This run uses the IHP SG13G2 PDK with a modified .lib file. The gates' delay, capacitance and power values were changed, so the results differ from those of the original IHP SG13G2. The other PDK files (.lef, .gds, wire RC) are unchanged.

===== src/rtl/dco_code_mapper.sv =====
// Maps a signed IW.FRAC tuning word onto NBANK signed DCO bank codes.
// Fractional bits are dithered onto the fine bank; coarse banks retarget with lockout and saturation.
module dco_code_mapper #(
    parameter int NBANK = 4,
    parameter int CW    = 8,
    parameter int IW    = 20,
    parameter int FRAC  = 8,
    parameter int RATIO = 16,
    parameter int HI    = 64,
    parameter int LO    = -64,
    parameter int HOLD  = 4
) (
    input  logic                  clk,
    input  logic                  reset,
    input  logic                  tw_valid,
    input  logic [IW+FRAC-1:0]    tw,
    output logic [NBANK*CW-1:0]   ctrl,
    output logic                  ctrl_valid,
    output logic                  retarget,
    output logic                  sat_hi,
    output logic                  sat_lo,
    input  logic                  clr_sat
);

    localparam int FW  = IW + CW * NBANK;
    localparam int J   = NBANK - 2;
    localparam int LKW = (HOLD > 0) ? $clog2(HOLD + 1) : 1;
    localparam logic [CW-1:0] CMAX_C = {1'b0, {(CW-1){1'b1}}};
    localparam logic [CW-1:0] CMIN_C = {1'b1, {(CW-1){1'b0}}};
    localparam logic signed [FW-1:0] CMAX_F = FW'($signed(CMAX_C));
    localparam logic signed [FW-1:0] CMIN_F = FW'($signed(CMIN_C));
    localparam logic signed [FW-1:0] HI_F   = FW'(HI);
    localparam logic signed [FW-1:0] LO_F   = FW'(LO);

    // Weight of bank k expressed in fine-bank LSBs.
    function automatic logic signed [FW-1:0] weight(input int k);
        logic signed [FW-1:0] w;
        w = FW'(1);
        for (int i = 0; i < NBANK - 1 - k; i++) begin
            w = w * FW'(RATIO);
        end
        return w;
    endfunction

    localparam logic signed [FW-1:0] W_J = weight(J);

    logic [NBANK-1:0][CW-1:0] ctrl_r;
    logic [FRAC-1:0]          acc_r;
    logic [LKW-1:0]           lk_r;
    logic                     ctrl_valid_r;
    logic                     retarget_r;
    logic                     sat_hi_r;
    logic                     sat_lo_r;

    logic [FRAC:0]            acc_sum_s;
    logic signed [FW-1:0]     coarse_sum_s;
    logic signed [FW-1:0]     fine_s;
    logic signed [FW-1:0]     fine_out_s;
    logic [J:0][CW-1:0]       coarse_next_s;
    logic [CW-1:0]            fine_code_s;
    logic                     up_req_s;
    logic                     dn_req_s;
    logic                     up_ok_s;
    logic                     dn_ok_s;
    logic                     do_up_s;
    logic                     do_dn_s;
    logic                     clamp_hi_s;
    logic                     clamp_lo_s;
    logic                     set_hi_s;
    logic                     set_lo_s;
    int                       up_k_s;
    int                       dn_k_s;

    // Next-state datapath: dither, fine residue, retarget selection and clamp.
    always_comb begin
        acc_sum_s    = {1'b0, acc_r} + {1'b0, tw[FRAC-1:0]};
        coarse_sum_s = '0;
        for (int k = 0; k <= J; k++) begin
            coarse_sum_s = coarse_sum_s + FW'($signed(ctrl_r[k])) * weight(k);
        end
        fine_s = FW'($signed(tw[IW+FRAC-1:FRAC]))
               + $signed({{(FW-1){1'b0}}, acc_sum_s[FRAC]}) - coarse_sum_s;

        // Ascending scan leaves the highest-index movable bank selected.
        up_ok_s = 1'b0;
        dn_ok_s = 1'b0;
        up_k_s  = 0;
        dn_k_s  = 0;
        for (int k = 0; k <= J; k++) begin
            up_ok_s = up_ok_s | (ctrl_r[k] != CMAX_C);
            up_k_s  = (ctrl_r[k] != CMAX_C) ? k : up_k_s;
            dn_ok_s = dn_ok_s | (ctrl_r[k] != CMIN_C);
            dn_k_s  = (ctrl_r[k] != CMIN_C) ? k : dn_k_s;
        end

        up_req_s = (fine_s > HI_F) && (lk_r == '0);
        dn_req_s = (fine_s < LO_F) && (lk_r == '0);
        do_up_s  = up_req_s && up_ok_s;
        do_dn_s  = dn_req_s && dn_ok_s;

        for (int k = 0; k <= J; k++) begin
            if (do_up_s && (k == up_k_s)) begin
                coarse_next_s[k] = ctrl_r[k] + CW'(1);
            end else if (do_up_s && (k > up_k_s)) begin
                coarse_next_s[k] = ctrl_r[k] - CW'(RATIO - 1);
            end else if (do_dn_s && (k == dn_k_s)) begin
                coarse_next_s[k] = ctrl_r[k] - CW'(1);
            end else if (do_dn_s && (k > dn_k_s)) begin
                coarse_next_s[k] = ctrl_r[k] + CW'(RATIO - 1);
            end else begin
                coarse_next_s[k] = ctrl_r[k];
            end
        end

        if (do_up_s) begin
            fine_out_s = fine_s - W_J;
        end else if (do_dn_s) begin
            fine_out_s = fine_s + W_J;
        end else begin
            fine_out_s = fine_s;
        end

        clamp_hi_s = fine_out_s > CMAX_F;
        clamp_lo_s = fine_out_s < CMIN_F;
        if (clamp_hi_s) begin
            fine_code_s = CMAX_C;
        end else if (clamp_lo_s) begin
            fine_code_s = CMIN_C;
        end else begin
            fine_code_s = fine_out_s[CW-1:0];
        end

        set_hi_s = (up_req_s && !up_ok_s) || clamp_hi_s;
        set_lo_s = (dn_req_s && !dn_ok_s) || clamp_lo_s;
    end

    // State and registered outputs; lockout counts down regardless of tw_valid.
    always_ff @(posedge clk or posedge reset) begin
        if (reset) begin
            ctrl_r       <= '0;
            acc_r        <= '0;
            lk_r         <= '0;
            ctrl_valid_r <= 1'b0;
            retarget_r   <= 1'b0;
            sat_hi_r     <= 1'b0;
            sat_lo_r     <= 1'b0;
        end else begin
            lk_r <= (lk_r != '0) ? lk_r - LKW'(1) : lk_r;
            if (tw_valid) begin
                acc_r <= acc_sum_s[FRAC-1:0];
                for (int k = 0; k <= J; k++) begin
                    ctrl_r[k] <= coarse_next_s[k];
                end
                ctrl_r[NBANK-1] <= fine_code_s;
                ctrl_valid_r    <= 1'b1;
                retarget_r      <= do_up_s || do_dn_s;
                if (do_up_s || do_dn_s) begin
                    lk_r <= LKW'(HOLD);
                end else begin
                    lk_r <= (lk_r != '0) ? lk_r - LKW'(1) : lk_r;
                end
                sat_hi_r <= set_hi_s | (sat_hi_r & ~clr_sat);
                sat_lo_r <= set_lo_s | (sat_lo_r & ~clr_sat);
            end else begin
                ctrl_valid_r <= 1'b0;
                retarget_r   <= 1'b0;
                sat_hi_r     <= sat_hi_r & ~clr_sat;
                sat_lo_r     <= sat_lo_r & ~clr_sat;
            end
        end
    end

    assign ctrl       = ctrl_r;
    assign ctrl_valid = ctrl_valid_r;
    assign retarget   = retarget_r;
    assign sat_hi     = sat_hi_r;
    assign sat_lo     = sat_lo_r;

endmodule


===== config.mk =====
export PLATFORM = ihp-sg13g2
export DESIGN_NAME = dco_code_mapper
export DESIGN_NICKNAME = d
export VERILOG_FILES = /design/src/rtl/dco_code_mapper.sv
export SDC_FILE = /design/constraint.sdc
export NUM_CORES = 1
export LEC_CHECK = 0
export BUFFER_PORTS_ARGS = -buffer_cell sg13g2_buf_2
export CAP_MARGIN = 25
export CORE_MARGIN = 20
export CORE_UTILIZATION = 49
export DETAILED_ROUTE_END_ITERATION = 10
export LIB_FILES = /design/modified/sg13g2_stdcell_typ_1p20V_25C.lib
export PLACE_DENSITY = 0.76
export SLEW_MARGIN = 15
export SYNTH_ARGS = -nofsm -noshare
export SYNTH_HDL_FRONTEND = slang
export SYNTH_SLANG_ARGS = --single-unit

===== constraint.sdc =====
create_clock -name clk -period 11.8 [get_ports clk]
set_clock_uncertainty 0.2 [all_clocks]
set_input_delay 2.36 -clock clk [delete_from_list [all_inputs] [get_ports clk]]
set_output_delay 2.36 -clock clk [all_outputs]
set_load 0.03 [all_outputs]

===== ihp-sg13g2_excerpts/config.mk =====
# Excerpt of ihp-sg13g2/config.mk
# The design's config.mk overrides what is set with ?=.
export DONT_USE_CELLS += \
sg13g2_lgcp_1 \
sg13g2_sighold \
sg13g2_slgcp_1 \
sg13g2_dfrbp_2
export IO_PLACER_V ?= Metal2
export IO_PLACER_H ?= Metal3
export CORE_MARGIN ?= 17.5
export PLACE_DENSITY ?= 0.65
export MIN_ROUTING_LAYER    ?= Metal2
export MAX_ROUTING_LAYER    ?= Metal5

===== ihp-sg13g2_excerpts/tech.lef =====
# Excerpt of ihp-sg13g2/lef/sg13g2_tech.lef
LAYER Metal2
  TYPE ROUTING ;
  DIRECTION VERTICAL ;
  PITCH 0.48 ;
  WIDTH 0.20 ;
END Metal2
LAYER Metal3
  TYPE ROUTING ;
  DIRECTION HORIZONTAL ;
  PITCH 0.42 ;
  WIDTH 0.20 ;
END Metal3
LAYER Metal4
  TYPE ROUTING ;
  DIRECTION VERTICAL ;
  PITCH 0.48 ;
  WIDTH 0.20 ;
END Metal4
LAYER Metal5
  TYPE ROUTING ;
  DIRECTION HORIZONTAL ;
  PITCH 0.42 ;
  WIDTH 0.20 ;
END Metal5
# Excerpt of ihp-sg13g2/lef/sg13g2_stdcell.lef
SITE CoreSite
  CLASS CORE ;
  SIZE 0.48 BY 3.78 ;
END CoreSite

===== ihp-sg13g2_excerpts/setRC.tcl =====
# Excerpt of ihp-sg13g2/setRC.tcl
# kohm/um and pF/um, for estimates until the routed wires are extracted.
set_layer_rc -layer Metal2 -resistance 2.53519E-03 -capacitance 1.69121E-04
set_layer_rc -layer Metal3 -resistance 1.54329E-03 -capacitance 1.82832E-04
set_layer_rc -layer Metal4 -resistance 6.31424E-04 -capacitance 1.66454E-04
set_layer_rc -layer Metal5 -resistance 6.84051E-04 -capacitance 8.57431E-05
set_wire_rc -signal -resistance 2.07259E-03 -capacitance 1.73072E-04
set_wire_rc -clock -resistance 2.48603E-03 -capacitance 1.44812E-04

===== ihp-sg13g2_excerpts/modified/cells.lib =====
/* modified .lib: these are not the original PDK's values */
/* Excerpt of the modified library that the flow read. It holds, for a selection of cell families,
   the type with the most total area after synthesis of the first run. Some cells of the worst setup
   path after synthesis of the first run are included. Some of that path's arcs have their delay
   table, with only the index points near the path's slews and loads. Of an arc's conditions, only
   those that set its delay on the path are kept. The other tables are samples, cut to their first
   index points. Other cells, attributes and tables are omitted. */
/* /design/modified/sg13g2_stdcell_typ_1p20V_25C.lib (modified) */
library (sg13g2_stdcell_typ_1p20V_25C) {
  delay_model : table_lookup;
  capacitive_load_unit (1,pf);
  leakage_power_unit : "1pW";
  time_unit : "1ns";
  voltage_unit : "1V";
  nom_voltage : 1.2;
  power_lut_template (POWER_7x7ds1) {
    variable_1 : input_transition_time;
    variable_2 : total_output_net_capacitance;
  }
  lu_table_template (TIMING_DELAY_7x7ds1) {
    variable_1 : input_net_transition;
    variable_2 : total_output_net_capacitance;
  }
  power_lut_template (passive_POWER_7x1ds1) {
    variable_1 : input_transition_time;
  }
  cell (sg13g2_a21oi_1) {
    area : 9.072;
    cell_leakage_power : 122.49;
    pin (Y) {
      direction : "output";
      function : "!((A1*A2)+B1)";
    }
    pin (A1) {
      direction : "input";
      capacitance : 0.00262211;
    }
    pin (A2) {
      direction : "input";
      capacitance : 0.00265306;
    }
    pin (B1) {
      direction : "input";
      capacitance : 0.00250411;
    }
  }
  cell (sg13g2_a221oi_1) {
    area : 14.5152;
    pin (Y) {
      direction : "output";
      function : "!((A1*A2)+(B1*B2)+C1)";
      timing () {
        related_pin : "A2";
        timing_sense : negative_unate;
        timing_type : combinational;
        when : "(A1 * B1 * !B2 * !C1)";
        cell_rise (TIMING_DELAY_7x7ds1) {
          index_1 ("0.0186, 0.0966, 0.174");
          index_2 ("0.001, 0.0234");
          values ( \
            "0.128111, 0.343741", \
            "0.160799, 0.377787", \
            "0.183006, 0.40308" \
          );
        }
      }
    }
    pin (A1) {
      direction : "input";
      capacitance : 0.0025809;
    }
    pin (A2) {
      direction : "input";
      capacitance : 0.00261215;
    }
    pin (B1) {
      direction : "input";
      capacitance : 0.00254434;
    }
    pin (B2) {
      direction : "input";
      capacitance : 0.00262791;
    }
    pin (C1) {
      direction : "input";
      capacitance : 0.00248463;
    }
  }
  cell (sg13g2_and2_1) {
    area : 9.072;
    cell_leakage_power : 184.397;
    pin (X) {
      direction : "output";
      function : "(A*B)";
      timing () {
        related_pin : "B";
        timing_sense : positive_unate;
        timing_type : combinational;
        cell_rise (TIMING_DELAY_7x7ds1) {
          index_1 ("0.174, 0.3294");
          index_2 ("0.001, 0.0234, 0.039");
          values ( \
            "0.157261, 0.247923, 0.303863", \
            "0.196178, 0.290071, 0.345911" \
          );
        }
      }
    }
    pin (A) {
      direction : "input";
      capacitance : 0.00289852;
    }
    pin (B) {
      direction : "input";
      capacitance : 0.00289118;
    }
  }
  cell (sg13g2_buf_1) {
    area : 7.2576;
    cell_leakage_power : 166.579;
    pin (X) {
      direction : "output";
      function : "A";
    }
    pin (A) {
      direction : "input";
      capacitance : 0.00258026;
    }
  }
  cell (sg13g2_buf_4) {
    area : 14.5152;
    pin (X) {
      direction : "output";
      function : "A";
      timing () {
        related_pin : "A";
        timing_sense : positive_unate;
        timing_type : combinational;
        cell_fall (TIMING_DELAY_7x7ds1) {
          index_1 ("0.0186, 0.0966");
          index_2 ("0.001, 0.0936");
          values ( \
            "0.0955402, 0.193768", \
            "0.152763, 0.252534" \
          );
        }
      }
    }
    pin (A) {
      direction : "input";
      capacitance : 0.00422045;
    }
  }
  cell (sg13g2_dfrbpq_1) {
    area : 48.9888;
    cell_leakage_power : 530.937;
    pin (Q) {
      direction : "output";
      function : "IQ";
      timing () {
        related_pin : "CLK";
        timing_sense : non_unate;
        timing_type : rising_edge;
        cell_rise (TIMING_DELAY_7x7ds1) {
          index_1 ("0.0186, 0.0966, 0.174");
          index_2 ("0.001, 0.0234");
          values ( \
            "0.203206, 0.288023", \
            "0.252048, 0.337613", \
            "0.285418, 0.370825" \
          );
        }
      }
    }
    pin (CLK) {
      direction : "input";
      capacitance : 0.00274198;
      internal_power () {
        rise_power (passive_POWER_7x1ds1) {
          index_1 ("0.0186, 0.0966, 0.174");
          values ( \
            "0.00938978, 0.00906142, 0.00908386" \
          );
        }
      }
    }
    pin (D) {
      direction : "input";
      capacitance : 0.00140542;
    }
    pin (RESET_B) {
      direction : "input";
      capacitance : 0.00503579;
    }
    ff (IQ,IQN) {
      clear : "RESET_B'";
      clocked_on : "CLK";
      next_state : "D";
    }
  }
  cell (sg13g2_inv_1) {
    area : 5.4432;
    cell_leakage_power : 93.2447;
    pin (Y) {
      direction : "output";
      function : "!(A)";
      timing () {
        related_pin : "A";
        timing_sense : negative_unate;
        timing_type : combinational;
        cell_fall (TIMING_DELAY_7x7ds1) {
          index_1 ("0.0966, 0.174, 0.3294");
          index_2 ("0.001, 0.0234");
          values ( \
            "0.0353189, 0.104886", \
            "0.0448621, 0.135187", \
            "0.0569316, 0.180528" \
          );
        }
      }
    }
    pin (A) {
      direction : "input";
      capacitance : 0.00275275;
    }
  }
  cell (sg13g2_mux2_1) {
    area : 18.144;
    cell_leakage_power : 275.9;
    pin (X) {
      direction : "output";
      function : "(!S*A0)+(S*A1)";
      timing () {
        related_pin : "S";
        timing_sense : negative_unate;
        timing_type : combinational;
        when : "(A0 * !A1)";
        cell_fall (TIMING_DELAY_7x7ds1) {
          index_1 ("0.0186, 0.0966, 0.174, 0.3294");
          index_2 ("0.001, 0.0234");
          values ( \
            "0.195436, 0.288604", \
            "0.242509, 0.335576", \
            "0.272505, 0.365406", \
            "0.315533, 0.408566" \
          );
        }
      }
    }
    pin (A0) {
      direction : "input";
      capacitance : 0.00342008;
    }
    pin (A1) {
      direction : "input";
      capacitance : 0.00354807;
    }
    pin (S) {
      direction : "input";
      capacitance : 0.00621188;
    }
  }
  cell (sg13g2_nand2_1) {
    area : 7.2576;
    cell_leakage_power : 120.243;
    pin (Y) {
      direction : "output";
      function : "!(A*B)";
      timing () {
        related_pin : "B";
        timing_sense : negative_unate;
        timing_type : combinational;
        cell_fall (TIMING_DELAY_7x7ds1) {
          index_1 ("0.0186, 0.0966");
          index_2 ("0.001, 0.0234");
          values ( \
            "0.0389176, 0.142274", \
            "0.0662608, 0.183217" \
          );
        }
      }
    }
    pin (A) {
      direction : "input";
      capacitance : 0.00308795;
    }
    pin (B) {
      direction : "input";
      capacitance : 0.00318659;
    }
  }
  cell (sg13g2_nor2_1) {
    area : 7.2576;
    cell_leakage_power : 109.459;
    pin (Y) {
      direction : "output";
      function : "!(A+B)";
      internal_power () {
        related_pin : "B";
        rise_power (POWER_7x7ds1) {
          index_1 ("0.0186, 0.0966");
          index_2 ("0.001, 0.0234, 0.039");
          values ( \
            "0.00154586, 0.001835, 0.00183673", \
            "0.00148813, 0.00165971, 0.00168429" \
          );
        }
      }
    }
    pin (A) {
      direction : "input";
      capacitance : 0.00252376;
    }
    pin (B) {
      direction : "input";
      capacitance : 0.00242282;
    }
  }
  cell (sg13g2_nor4_2) {
    area : 21.7728;
    pin (Y) {
      direction : "output";
      function : "!(A+B+C+D)";
      timing () {
        related_pin : "A";
        timing_sense : negative_unate;
        timing_type : combinational;
        cell_rise (TIMING_DELAY_7x7ds1) {
          index_1 ("0.0186, 0.0966, 0.174");
          index_2 ("0.001, 0.0468");
          values ( \
            "0.182375, 0.633227", \
            "0.224122, 0.675877", \
            "0.251435, 0.707913" \
          );
        }
      }
    }
    pin (A) {
      direction : "input";
      capacitance : 0.00477987;
    }
    pin (B) {
      direction : "input";
      capacitance : 0.00474524;
    }
    pin (C) {
      direction : "input";
      capacitance : 0.00470781;
    }
    pin (D) {
      direction : "input";
      capacitance : 0.0045932;
    }
  }
  cell (sg13g2_o21ai_1) {
    area : 9.072;
    cell_leakage_power : 182.362;
    pin (Y) {
      direction : "output";
      function : "!((A1+A2)*B1)";
      timing () {
        related_pin : "A1";
        timing_sense : negative_unate;
        timing_type : combinational;
        cell_rise (TIMING_DELAY_7x7ds1) {
          index_1 ("0.0186, 0.0966, 0.174");
          index_2 ("0.001, 0.0234, 0.039");
          values ( \
            "0.082215, 0.275061, 0.40711", \
            "0.117278, 0.314919, 0.447317", \
            "0.140077, 0.349031, 0.481913" \
          );
        }
      }
    }
    pin (A1) {
      direction : "input";
      capacitance : 0.00323669;
    }
    pin (A2) {
      direction : "input";
      capacitance : 0.00320698;
    }
    pin (B1) {
      direction : "input";
      capacitance : 0.00308124;
    }
  }
  cell (sg13g2_or3_1) {
    area : 12.7008;
    cell_leakage_power : 123.142;
    pin (X) {
      direction : "output";
      function : "(A+B+C)";
      timing () {
        related_pin : "B";
        timing_sense : positive_unate;
        timing_type : combinational;
        cell_fall (TIMING_DELAY_7x7ds1) {
          index_1 ("0.0186, 0.0966, 0.174");
          index_2 ("0.001, 0.0234");
          values ( \
            "0.20369, 0.322919", \
            "0.248472, 0.368128", \
            "0.281699, 0.40387" \
          );
        }
      }
    }
    pin (A) {
      direction : "input";
      capacitance : 0.00228292;
    }
    pin (B) {
      direction : "input";
      capacitance : 0.00222431;
    }
    pin (C) {
      direction : "input";
      capacitance : 0.00211471;
    }
  }
  cell (sg13g2_xnor2_1) {
    area : 14.5152;
    cell_leakage_power : 315.523;
    pin (Y) {
      direction : "output";
      function : "!(A^B)";
      timing () {
        related_pin : "A";
        timing_sense : non_unate;
        timing_type : combinational;
        cell_rise (TIMING_DELAY_7x7ds1) {
          index_1 ("0.0186, 0.0966, 0.174");
          index_2 ("0.0234, 0.039, 0.0648");
          values ( \
            "0.234883, 0.348197, 0.535641", \
            "0.275415, 0.389188, 0.576749", \
            "0.310422, 0.425178, 0.612812" \
          );
        }
      }
      internal_power () {
        related_pin : "B";
        rise_power (POWER_7x7ds1) {
          index_1 ("0.0186, 0.0966");
          index_2 ("0.001, 0.0234, 0.039");
          values ( \
            "0.00588645, 0.00586198, 0.00572844", \
            "0.00563693, 0.00575359, 0.00572524" \
          );
        }
      }
    }
    pin (A) {
      direction : "input";
      capacitance : 0.00500339;
    }
    pin (B) {
      direction : "input";
      capacitance : 0.0045286;
    }
  }
}

# results with the modified .lib
======== Cells and area after synthesis of the first run, for the excerpt's cell types ========
instances and area
  cell                           count  area of all instances (µm²)
  dfrbpq_1                       47     2,302.5
  xnor2_1                        87     1,262.8
  nor2_1                         96     696.7
  a21oi_1                        73     662.3
  a221oi_1                       45     653.2
  nand2_1                        90     653.2
  o21ai_1                        69     626.0
  mux2_1                         28     508.0
  and2_1                         35     317.5
  buf_1                          42     304.8
  or3_1                          21     266.7
  inv_1                          37     201.4
  nor4_2                         7      152.4
  buf_4                          7      101.6
  types not in the excerpt (21)  404    4,478.7
  total                          1,088  13,187.9

======== Slew, load and delay along the worst setup path after synthesis of the first run ========
OpenSTA, ideal clock, no wires.
start of the path
  path kind ............................... input port to flip-flop
  input arrival ........................... 2.3600 ns
arc by arc
  cell      arc      edge in and out  input slew (ns)  output load (pF)  cell delay (ns)
  buf_1     A to X   rise to rise     0.0000           0.0227            0.1609
  inv_1     A to Y   rise to fall     0.1541           0.0206            0.1168
  xnor2_1   A to Y   fall to rise     0.0845           0.0238            0.2719
  mux2_1    S to X   rise to fall     0.2817           0.0056            0.3215
  a221oi_1  A2 to Y  fall to rise     0.0667           0.0097            0.2328
  nor3_1    B to Y   rise to fall     0.2057           0.0026            0.1349
  a221oi_1  A2 to Y  fall to rise     0.1005           0.0030            0.1816
  buf_2     A to X   rise to rise     0.1204           0.0172            0.1933
  mux2_1    S to X   rise to fall     0.0764           0.0070            0.2551
  or3_1     B to X   fall to fall     0.0668           0.0040            0.2476
  buf_4     A to X   fall to fall     0.0600           0.0203            0.1466
  nor4_2    A to Y   fall to rise     0.0485           0.0153            0.3397
  and2_1    B to X   rise to rise     0.3291           0.0099            0.2335
  a21o_1    A1 to X  rise to rise     0.0812           0.0030            0.1253
  buf_2     A to X   rise to rise     0.0322           0.0232            0.1480
  or3_1     A to X   rise to rise     0.0897           0.0030            0.1717
  buf_2     A to X   rise to rise     0.0438           0.0107            0.1271
  nand2_1   B to Y   rise to fall     0.0532           0.0047            0.0690
  nor4_2    C to Y   fall to rise     0.0776           0.0080            0.2486
  a22oi_1   A2 to Y  rise to fall     0.2230           0.0045            0.1377
  xnor2_1   B to Y   fall to fall     0.0831           0.0014            0.1262
at the end point
  data arrival time ....................... 6.3498 ns
  required time ........................... 11.4238 ns
  path slack .............................. 5.0741 ns

# results with the modified .lib
==> impl_summary.txt, run 1 <==
----------------------------------------------------
[Logic synthesis]
  Cell with the most instances after synthesis ... sg13g2_nor2_1
  Library cells used by synthesis ... 35
  Most frequently used flop master after synthesis ... sg13g2_dfrbpq_1
  Cell accounting for the most synthesized area ... sg13g2_dfrbpq_1
  YS warnings ... 1
  Mapped Cells ... 1088
  Register bit count reported by yosys ... 47
  Area fraction of the dominant cell type after synthesis ... 0.175
  Top cell types by occurrence after synthesis ... 96 x sg13g2_nor2_1, 90 x sg13g2_nand2_1, 87 x sg13g2_xnor2_1
  Sequential element share of the synthesized area ... 0.175
  Synthesized area per cell ... 12.1 µm²
  Largest cells by area after synthesis ... sg13g2_dfrbpq_1 17%, sg13g2_xnor2_1 9.6%, sg13g2_nor2_1 5.3%
  Post-Synthesis Cell Area ... 13200 µm²
  Syn nets ... 1120

[Die]
  Row cnt ... 42
  Die outline area ... 41600 µm²
  X dimension of the die ... 204 µm
  Starting utilization of the core area ... 0.508
  Vertical extent of the die ... 204 µm
  Area of the core ... 26000 µm²
  I/O pin cnt ... 68
  Number of well-tap cells placed ... 0

[Clock tree]
  Clock-pin slew on the worst setup and hold paths ... 50 ps
  Clock Tree Root ... sg13g2_buf_8
  Number of clock sinks ... 47
  Cts bufs inserted ... 9
  Post-cts sizing count ... 0
  CTS tree ... built
  Total of hold buffers inserted after clock tree synthesis ... 0
  Max Buffers Root-to-Sink ... 2
  Clock latency reported for the late side of the worst-skew pair ... 310 ps
  Post CTS Setup Buffer Count ... 0
  H-Tree Depth ... 3

[STA]
  Number of slew-limit violations in the final report ... 0
  Setup TNS ... 0 ps
  Share of the clock period used by the worst path ... 0.626
  Worst relative slew slack ... 0.733
  Worst Setup Slack, final ... 4410 ps
  Top achievable clock speed ... 135 MHz
  Setup violation total in the final timing report ... 0
  Total count of hold-check failures in the final report ... 0
  Max-fanout violation count ... 0
  Final period demand of the worst path ... 7390 ps
  Worst slew pin tran ... 669 ps
  RSZ-0062 raised after global routing ... false
  Hold WS ... 178 ps

[Routing]
  Count of vias placed by the detailed router ... 7734
  Via density per instance ... 6.85
  Routed wire length per instance ... 24.4 µm
  First DRT Iteration DRCs ... 494
  Number of routed nets with antenna violations ... 0
  Total Wirelength ... 27500 µm
  Detailed Routing Iterations Pass 1 ... 5
  Residual DRC ... 0

[Setup path]
  Startpoint class of the critical path ... input port
  Peak fanout along the critical path ... 7
  Crit path required time ... 11730 ps
  Worst R2R Setup Slack ... 5500 ps
  Worst Setup End Kind ... register
  Classification of the worst setup path ... in2reg
  Critical Path AT ... 7320 ps

[Placed design]
  Number of placed instances with taps included ... 1119
  Setup WS pre-CTS ... 4160 ps
  Final weighted congestion in routability-driven placement ... 0.506
  Count of input and output buffers ... 67
  DP HPWL ... 22600 µm
  Area after detailed placement ... 13300 µm²

[Run]
  Number of max-cap violations ... 0

[Finish]
  Final design utilization ... 0.521
  Layout Cell Area excl Fill ... 13500 µm²
  Fraction of layout cells with a size suffix above 1 ... 0.0841
  Diodes inserted ... 0
  Final-layout fill cell count ... 1597
  Syn-to-layout area delta ... 2.57%
  Non-filler instance count after layout ... 1129
  Number of nets in the layout ... 1162

[Pwr]
  Power density over the cells ... 90.5 nW/µm²
  Maximum VDD drop ... 0.00181 V
  Overall power ... 1.22 mW
  LEAKAGE ... 1020 nW

[GRT]
  Total global-route track usage ... 0.0876
  Wire length of the first global-routing pass ... 45000 µm
  Grt total ovfl ... 0
  Antenna violations before repair ... 0
  Largest net degree at the start of global routing ... 9
  Vias in the first global route ... 7496

[Hold path]
  Worst hold-check path type ... reg2reg

[Run status]
  Result of the run ... finished clean

----------------------------------------------------
where the power goes:
group | total, mW | switching [mW] | internal [mW]
Sequential | 0.261 | 0.0308 | 0.230
Clock | 0.0902 | 0.0419 | 0.0475
Combinational | 0.873 | 0.585 | 0.288
Total | 1.22 | 0.657 | 0.566
cell families (layout without fill, tap and decap cells):
group | after synthesis | after routing | share of synthesized area
and+or+nand+nor | 517 | 517 | 0.365
AOI/OAI and AO/OA | 252 | 252 | 0.206
xor gates and xnor gates | 123 | 123 | 0.135
buffers and inverters | 120 | 161 | 0.0783
DFF | 47 | 47 | 0.175
muxes | 29 | 29 | 0.0400
area by class of cell:
type,instances,area (µm²),area share
Multi-Input combinational cell,921,9850,0.728
Inverter,37,201,0.0149
Sequential cell,47,2300,0.170
Clock buffer,10,221,0.0164
Timing Repair Buffer,114,949,0.0701
path summary, 6_finish.rpt:
kind / cells past startpoint / to / startpoint
max: 16 / ctrl[29] / tw[17]
min: 2 / sat_hi / sat_hi
min in group asynchronous: 2 / ctrl[20] / reset
min reg2reg: 2 / sat_hi / sat_hi
max in group asynchronous: 5 / ctrl[27] / reset
max reg2reg: 20 / ctrl[29] / ctrl[23]
worst max-delay path, stage by stage:
cell             delay, ps
sg13g2_buf_2           140
sg13g2_inv_1           130
sg13g2_xnor2_1         370
sg13g2_mux2_1          360
sg13g2_a221oi_1        320
sg13g2_nor3_1          190
sg13g2_a221oi_1        440
sg13g2_mux2_1          370
sg13g2_or3_1           360
sg13g2_nor4_1          510
sg13g2_nand3_1         300
sg13g2_nor3_1          350
sg13g2_or3_1           290
sg13g2_nand4_1         280
sg13g2_o21ai_1         410
sg13g2_a21oi_1         150
layout by cell type (no fill, tap or decap), drive strengths merged:
cell type | synthesis | final
buf | 83 | 124
nor2 | 97 | 97
nand2 | 92 | 92
xnor2 | 87 | 87
a21oi | 76 | 76
o21ai | 69 | 69
nor3 | 51 | 51
nand3 | 48 | 48
dfrbpq | 47 | 47
a221oi | 45 | 45
inv | 37 | 37
xor2 | 36 | 36
a21o | 35 | 35
and2 | 35 | 35
nand2b | 34 | 34
mux2 | 29 | 29
a22oi | 27 | 27
or2 | 25 | 25
nand4 | 25 | 25
nor4 | 25 | 25
nor2b | 24 | 24
or3 | 21 | 21
and4 | 15 | 15
and3 | 10 | 10
or4 | 8 | 8
nand3b | 7 | 7
flip-flops by register name, indices dropped and copies added, names as in the netlist:
signal      count
acc_r           8
sat_lo          1
sat_hi          1
ctrl           32
retarget        1
ctrl_valid      1
lk_r            3
routing by layer:
metal   track usage  wire, µm  vias up
Metal1            -         -     3972
Metal2        0.223     14100     3515
Metal3        0.136     12100      241
Metal4      0.00116      1240        6
Metal5            0        49        -
Note: power is estimated with default switching activity, not from simulation.
==> run 2: changes to the inputs <==
Settings changed: ABC_AREA set to 1, PLACE_DENSITY 0.76 to 0.8.
Clock period 11.8 ns to 6.3 ns, I/O delays scaled along.
# results with the modified .lib
==> run 2 against run 1 <==
  * Global-route usage decreased by 1.1 points
  * Critical path depth increased by 28
  * Non-clock buffer count decreased by 17
  * Routed wire length decreased by 28%
  * Cell count decreased by 4.1%
  * Critical path type unchanged
  * Die area decreased by 16%
  * Worst setup slack got worse by 4000 ps
==> impl_summary.txt, run 2 <==
----------------------------------------------------
[Logic synthesis]
  Register bit count reported by yosys ... 47
  YS warnings ... 1
  Sequential element share of the synthesized area ... 0.218
  Cell accounting for the most synthesized area ... sg13g2_dfrbpq_1
  Top cell types by occurrence after synthesis ... 261 x sg13g2_nand2_1, 181 x sg13g2_inv_1, 79 x sg13g2_xnor2_1
  Most frequently used flop master after synthesis ... sg13g2_dfrbpq_1
  Largest cells by area after synthesis ... sg13g2_dfrbpq_1 22%, sg13g2_nand2_1 18%, sg13g2_xnor2_1 11%
  Area fraction of the dominant cell type after synthesis ... 0.218
  Library cells used by synthesis ... 31
  Post-Synthesis Cell Area ... 10500 µm²
  Synthesized area per cell ... 10.6 µm²
  Cell with the most instances after synthesis ... sg13g2_nand2_1
  Syn nets ... 1026
  Mapped Cells ... 994

[Clock tree]
  Number of clock sinks ... 47
  CTS tree ... built
  Max Buffers Root-to-Sink ... 2
  Clock-pin slew on the worst setup and hold paths ... 50 ps
  Clock latency reported for the late side of the worst-skew pair ... 300 ps
  Cts bufs inserted ... 9
  Total of hold buffers inserted after clock tree synthesis ... 0
  H-Tree Depth ... 3
  Clock Tree Root ... sg13g2_buf_8

[Setup path]
  Critical Path AT ... 5850 ps
  Cell count of the worst reg-to-reg path ... 43
  Reg-to-reg critical path startpoint ... acc_r[2]
  Classification of the worst setup path ... in2reg
  Slowest-stage cell, CP ... sg13g2_nand4_1
  Peak fanout along the critical path ... 8
  Worst R2R Setup Slack ... 1170 ps
  Slowest stage delay, CP ... 300 ps
  Most frequent cell on the critical path ... sg13g2_nand2_2
  Startpoint class of the critical path ... input port
  Worst Setup End Kind ... register
  Endpoint of the most critical register-to-register path ... ctrl[25]
  Crit path required time ... 6250 ps

[GRT]
  Largest net degree at the start of global routing ... 9
  Grt total ovfl ... 0
  Antenna violations before repair ... 0
  Total global-route track usage ... 0.0767
  Wire length of the first global-routing pass ... 32100 µm
  Vias in the first global route ... 5665

[STA]
  Worst slew pin tran ... 546 ps
  Setup TNS ... 0 ps
  RSZ-0062 raised after global routing ... false
  Number of slew-limit violations in the final report ... 0
  Worst relative slew slack ... 0.782
  Setup violation total in the final timing report ... 0
  Share of the clock period used by the worst path ... 0.936
  Total count of hold-check failures in the final report ... 0
  Top achievable clock speed ... 170 MHz
  Final period demand of the worst path ... 5900 ps
  Max-fanout violation count ... 0

[Placed design]
  Count of input and output buffers ... 67
  Final weighted congestion in routability-driven placement ... 0.495
  DP HPWL ... 16500 µm

[Finish]
  Fraction of layout cells with a size suffix above 1 ... 0.153
  Final-layout fill cell count ... 1302
  Flip-flop count of the largest register after layout ... 32
  Area of the multi-input gates ... 6960 µm²
  Number of nets in the layout ... 1116
  Diodes inserted ... 0
  Commonest non-fill, non-tap cells in the layout ... 261 x sg13g2_nand2_1, 181 x sg13g2_inv_1, 79 x sg13g2_xnor2_1
  Sequential cell area ... 2300 µm²
  Syn-to-layout area delta ... 7.90%
  Commonest non-fill, non-tap cell in the layout ... sg13g2_nand2_1

[Routing]
  Number of routed nets with antenna violations ... 0
  Detailed Routing Iterations Pass 1 ... 4
  Total Wirelength ... 19700 µm
  Count of vias placed by the detailed router ... 5888
  Via density per instance ... 5.44
  Residual DRC ... 0
  Routed wire length per instance ... 18.2 µm
  First DRT Iteration DRCs ... 320

[Die]
  Die outline area ... 34900 µm²
  Vertical extent of the die ... 187 µm
  Area of the core ... 21000 µm²
  Row cnt ... 38
  X dimension of the die ... 187 µm
  I/O pin cnt ... 68
  Number of well-tap cells placed ... 0
  Starting utilization of the core area ... 0.501

[Hold path]
  Worst hold-check path type ... reg2reg
  Hold Crit Start ... sat_hi
  Worst Hold Endpoint ... sat_hi
  Cell count of the worst hold path ... 2

[Run]
  Number of max-cap violations ... 0

[Run status]
  Result of the run ... finished clean

----------------------------------------------------
==> run 2: timing repair <==
action | CTS | global route
endpoints found under the setup margin | 0 | 10
gates resized for setup | 0 | 1
setup buffers | 0 | 5
==> run 2: layer usage <==
metal / share of wire / global-route usage / wire, µm
Metal2: 0.57 / 0.205 / 11200
Metal4: 0.036 / 0 / 720
Metal3: 0.39 / 0.113 / 7790
Metal5: 0 / 0 / 0
==> run 2: worst max-delay path by stage <==
stage / startpoint / endpoint / slack, ps / cells after the start
global route: tw[2] / ctrl[25] / 10 / 44
global placement: tw[2] / ctrl[26] / 260 / 45
finish: tw[2] / ctrl[25] / 400 / 44
detailed placement: tw[2] / ctrl[25] / 80 / 46
CTS: tw[2] / ctrl[25] / 380 / 50
floorplan: tw[2] / ctrl[24] / 970 / 41
==> run 2: through the flow <==
step / cells / setup WS, ps / util / area [µm²] / hold WS [ps]
floorplan: 994 / 974 / - / 10500 / 137
global placement: 1068 / 264 / 0.529 / 11100 / 151
detailed placement: 1068 / 75.9 / 0.529 / 11100 / 155
CTS: 1078 / 382 / 0.539 / 11300 / 173
global route: 1083 / 10.2 / 0.541 / 11400 / 186
finish: 1083 / 401 / 0.541 / 11400 / 167
==> run 2: worst max-delay path: cells and delay by family <==
family	cells	cell delay, ps
AOI/OAI and AO/OA	2	200
buffers and inverters	6	760
xor gates and xnor gates	2	410
and+or+nand+nor	34	3180
==> run 2: layout make-up <==
type / instances / share of cell area
multi-input combinational: 742 / 0.612
sequential: 47 / 0.202
inverter: 187 / 0.0914
timing repair buffer: 97 / 0.0748
clock buffer: 10 / 0.0195
==> run 2: kinds of logic (layout without fill, tap and decap cells) <==
logic type | count (synthesis) | after routing | share of synthesized area
DFF | 47 | 47 | 0.218
buffers and inverters | 205 | 294 | 0.121
xor gates and xnor gates | 95 | 95 | 0.131
and+or+nand+nor | 532 | 532 | 0.421
AOI/OAI and AO/OA | 115 | 115 | 0.108
Power of run 2 is not shown: default switching activity piles up to over one toggle a cycle in this logic, so the estimate is an artifact.
==> run 3: changes to the inputs <==
Settings changed: ABC_AREA 1 to not set, PLACE_DENSITY 0.8 to 0.78.
# results with the modified .lib
==> run 3 against run 2 <==
  * Routed wire length is 42% higher
  * Sequential share of layout area is 3.4 points lower
  * Non-clock buffer count is 32 higher
  * Cell area is 20% higher
  * Critical path type unchanged
  * Critical endpoint is now ctrl[30]
==> impl_summary.txt, run 3 (same netlist as run 1, synthesis figures left out) <==
----------------------------------------------------
[Run status]
  Result of the run ... finished clean

[Placed design]
  DP HPWL ... 22900 µm
  Final weighted congestion in routability-driven placement ... 0.526
  Area after detailed placement ... 13400 µm²
  Setup WS pre-CTS ... 47.1 ps
  Count of input and output buffers ... 67

[GRT]
  Largest net degree at the start of global routing ... 9
  Total global-route track usage ... 0.0886
  Antenna violations before repair ... 0
  Wire length of the first global-routing pass ... 45500 µm
  Grt total ovfl ... 0
  Vias in the first global route ... 7620

[Clock tree]
  Clock latency reported for the late side of the worst-skew pair ... 310 ps
  Clock-pin slew on the worst setup and hold paths ... 50 ps
  CTS tree ... built
  Max Buffers Root-to-Sink ... 2
  Number of clock sinks ... 47
  Clock Tree Root ... sg13g2_buf_8
  H-Tree Depth ... 3
  Cts bufs inserted ... 9
  Total of hold buffers inserted after clock tree synthesis ... 0

[Finish]
  Syn-to-layout area delta ... 3.49%
  Final design utilization ... 0.525
  Layout Cell Area excl Fill ... 13600 µm²
  Commonest non-fill, non-tap cell in the layout ... sg13g2_nor2_1
  Flip-flop count of the largest register after layout ... 32
  Fraction of layout cells with a size suffix above 1 ... 0.0848
  Commonest non-fill, non-tap cells in the layout ... 96 x sg13g2_nor2_1, 90 x sg13g2_nand2_1, 87 x sg13g2_xnor2_1
  Number of nets in the layout ... 1177
  Diodes inserted ... 0

[Routing]
  Count of vias placed by the detailed router ... 7905
  Total Metal4 wirelength after detailed routing ... 1160 µm
  Detailed Routing Iterations Pass 1 ... 5
  Metal3 WL ... 12200 µm
  Total Wirelength ... 28000 µm
  Routed wire length per instance ... 24.5 µm
  WL Metal2 ... 14600 µm
  Number of routed nets with antenna violations ... 0
  Residual DRC ... 0
  First DRT Iteration DRCs ... 604
  Via density per instance ... 6.91

[Die]
  I/O pin cnt ... 68
  Vertical extent of the die ... 204 µm
  Starting utilization of the core area ... 0.508
  X dimension of the die ... 204 µm
  Area of the core ... 26000 µm²
  Die outline area ... 41600 µm²
  Number of well-tap cells placed ... 0
  Row cnt ... 42

[Hold path]
  Worst hold-check path type ... reg2reg

[STA]
  Worst relative slew slack ... 0.716
  Final period demand of the worst path ... 6020 ps
  Top achievable clock speed ... 166 MHz
  Worst slew pin tran ... 713 ps
  Setup violation total in the final timing report ... 0
  Max-fanout violation count ... 0
  Total count of hold-check failures in the final report ... 0
  Hold WS ... 188 ps
  Share of the clock period used by the worst path ... 0.955
  Worst Setup Slack, final ... 285 ps
  Number of slew-limit violations in the final report ... 0

[Pwr]
  Overall power ... 2.30 mW
  Maximum VDD drop ... 0.00313 V
  Power density over the cells ... 168 nW/µm²
  LEAKAGE ... 1010 nW

[Setup path]
  Startpoint class of the critical path ... input port
  Worst Setup End Kind ... register
  Cells along the critical path ... buf_2, inv_1, xnor2_1, mux2_1, a221oi_1, nor3_1, a221oi_1, mux2_1, or3_1, nor4_2, nand2_2, o21ai_1, a21oi_2, nor4_2, nand4_1, o21ai_1, a21oi_1
  Slowest-stage cell, CP ... sg13g2_nor4_2
  Slowest stage delay, CP ... 440 ps
  Critical Path AT ... 5950 ps
  Bufs and invs on worst path ... 2
  Crit path required time ... 6230 ps
  Family of cells with the greatest summed delay on the critical path ... simple AND/OR/NAND/NOR gates
  Classification of the worst setup path ... in2reg
  Peak fanout along the critical path ... 7

[Run]
  Number of max-cap violations ... 0

----------------------------------------------------
## run 3: changes by cell type in the layout (fill, tap and decap cells not counted), moves of 28 or more
cell,before,now
sg13g2_mux2_1,0,28
sg13g2_a221oi_1,0,45
sg13g2_buf_1,24,61
sg13g2_inv_1,181,37
sg13g2_nand2_1,261,90
sg13g2_nor2_1,50,96
sg13g2_nand2_2,46,2
sg13g2_o21ai_1,25,69
sg13g2_a21o_1,4,35
sg13g2_nor3_1,2,47
## run 3: worst reg2reg max path: stages (launching register included)
cell and delay [ps]:
sg13g2_dfrbpq_1 320, sg13g2_buf_1 260, sg13g2_xnor2_1 270, sg13g2_xnor2_1 440, sg13g2_mux2_1 360, sg13g2_a221oi_1 300
sg13g2_nor3_1 170, sg13g2_a221oi_1 400, sg13g2_mux2_1 360, sg13g2_or3_1 390, sg13g2_nor4_2 440, sg13g2_nand2_2 210
sg13g2_o21ai_1 240, sg13g2_a21oi_2 120, sg13g2_nor4_2 250, sg13g2_nand4_1 310, sg13g2_o21ai_1 380, sg13g2_a21oi_1 140
## run 3: per-stage QoR
stage	cells	setup TNS [ps]
finish	1144	0
global route	1144	-8.23
CTS	1141	0
detailed placement	1131	0
global placement	1131	0
floorplan	1088	0
## run 3: final timing paths
| path | to | from | cells after the start | slack (ps) |
|---|---|---|---|---|
| min in group asynchronous | ctrl[16] | reset | 2 | 1140 |
| min reg2reg | sat_hi | sat_hi | 2 | 190 |
| max | ctrl[30] | tw[17] | 17 | 280 |
| min | sat_hi | sat_hi | 2 | 190 |
| max in group asynchronous | ctrl[6] | reset | 5 | 3500 |
| max reg2reg | ctrl[30] | ctrl[21] | 17 | 580 |
## run 3: routing by layer
metal	vias to the layer above	global-route usage	part of all wire
Metal5	-	0	0.0022
Metal4	8	0.000741	0.041
Metal3	276	0.138	0.44
Metal2	3616	0.226	0.52
Metal1	4005	-	-
## run 3: area by class of cell
class	count	area (µm²)
Sequential cell	47	2300
Inverter	37	201
Clock buffer	10	221
Timing Repair Buffer	129	1060
Fill cell	1599	12300
Multi-Input combinational cell	921	9860
## run 3: power breakdown
part / internal (mW) / switching (mW)
clock network: 0.0890 / 0.0829
registers: 0.430 / 0.0619
logic: 0.545 / 1.09
## run 3: repair_timing
action / CTS / global route
endpoints found under the setup margin: 0 / 4
gates resized for setup: 0 / 1
setup buffers: 0 / 3
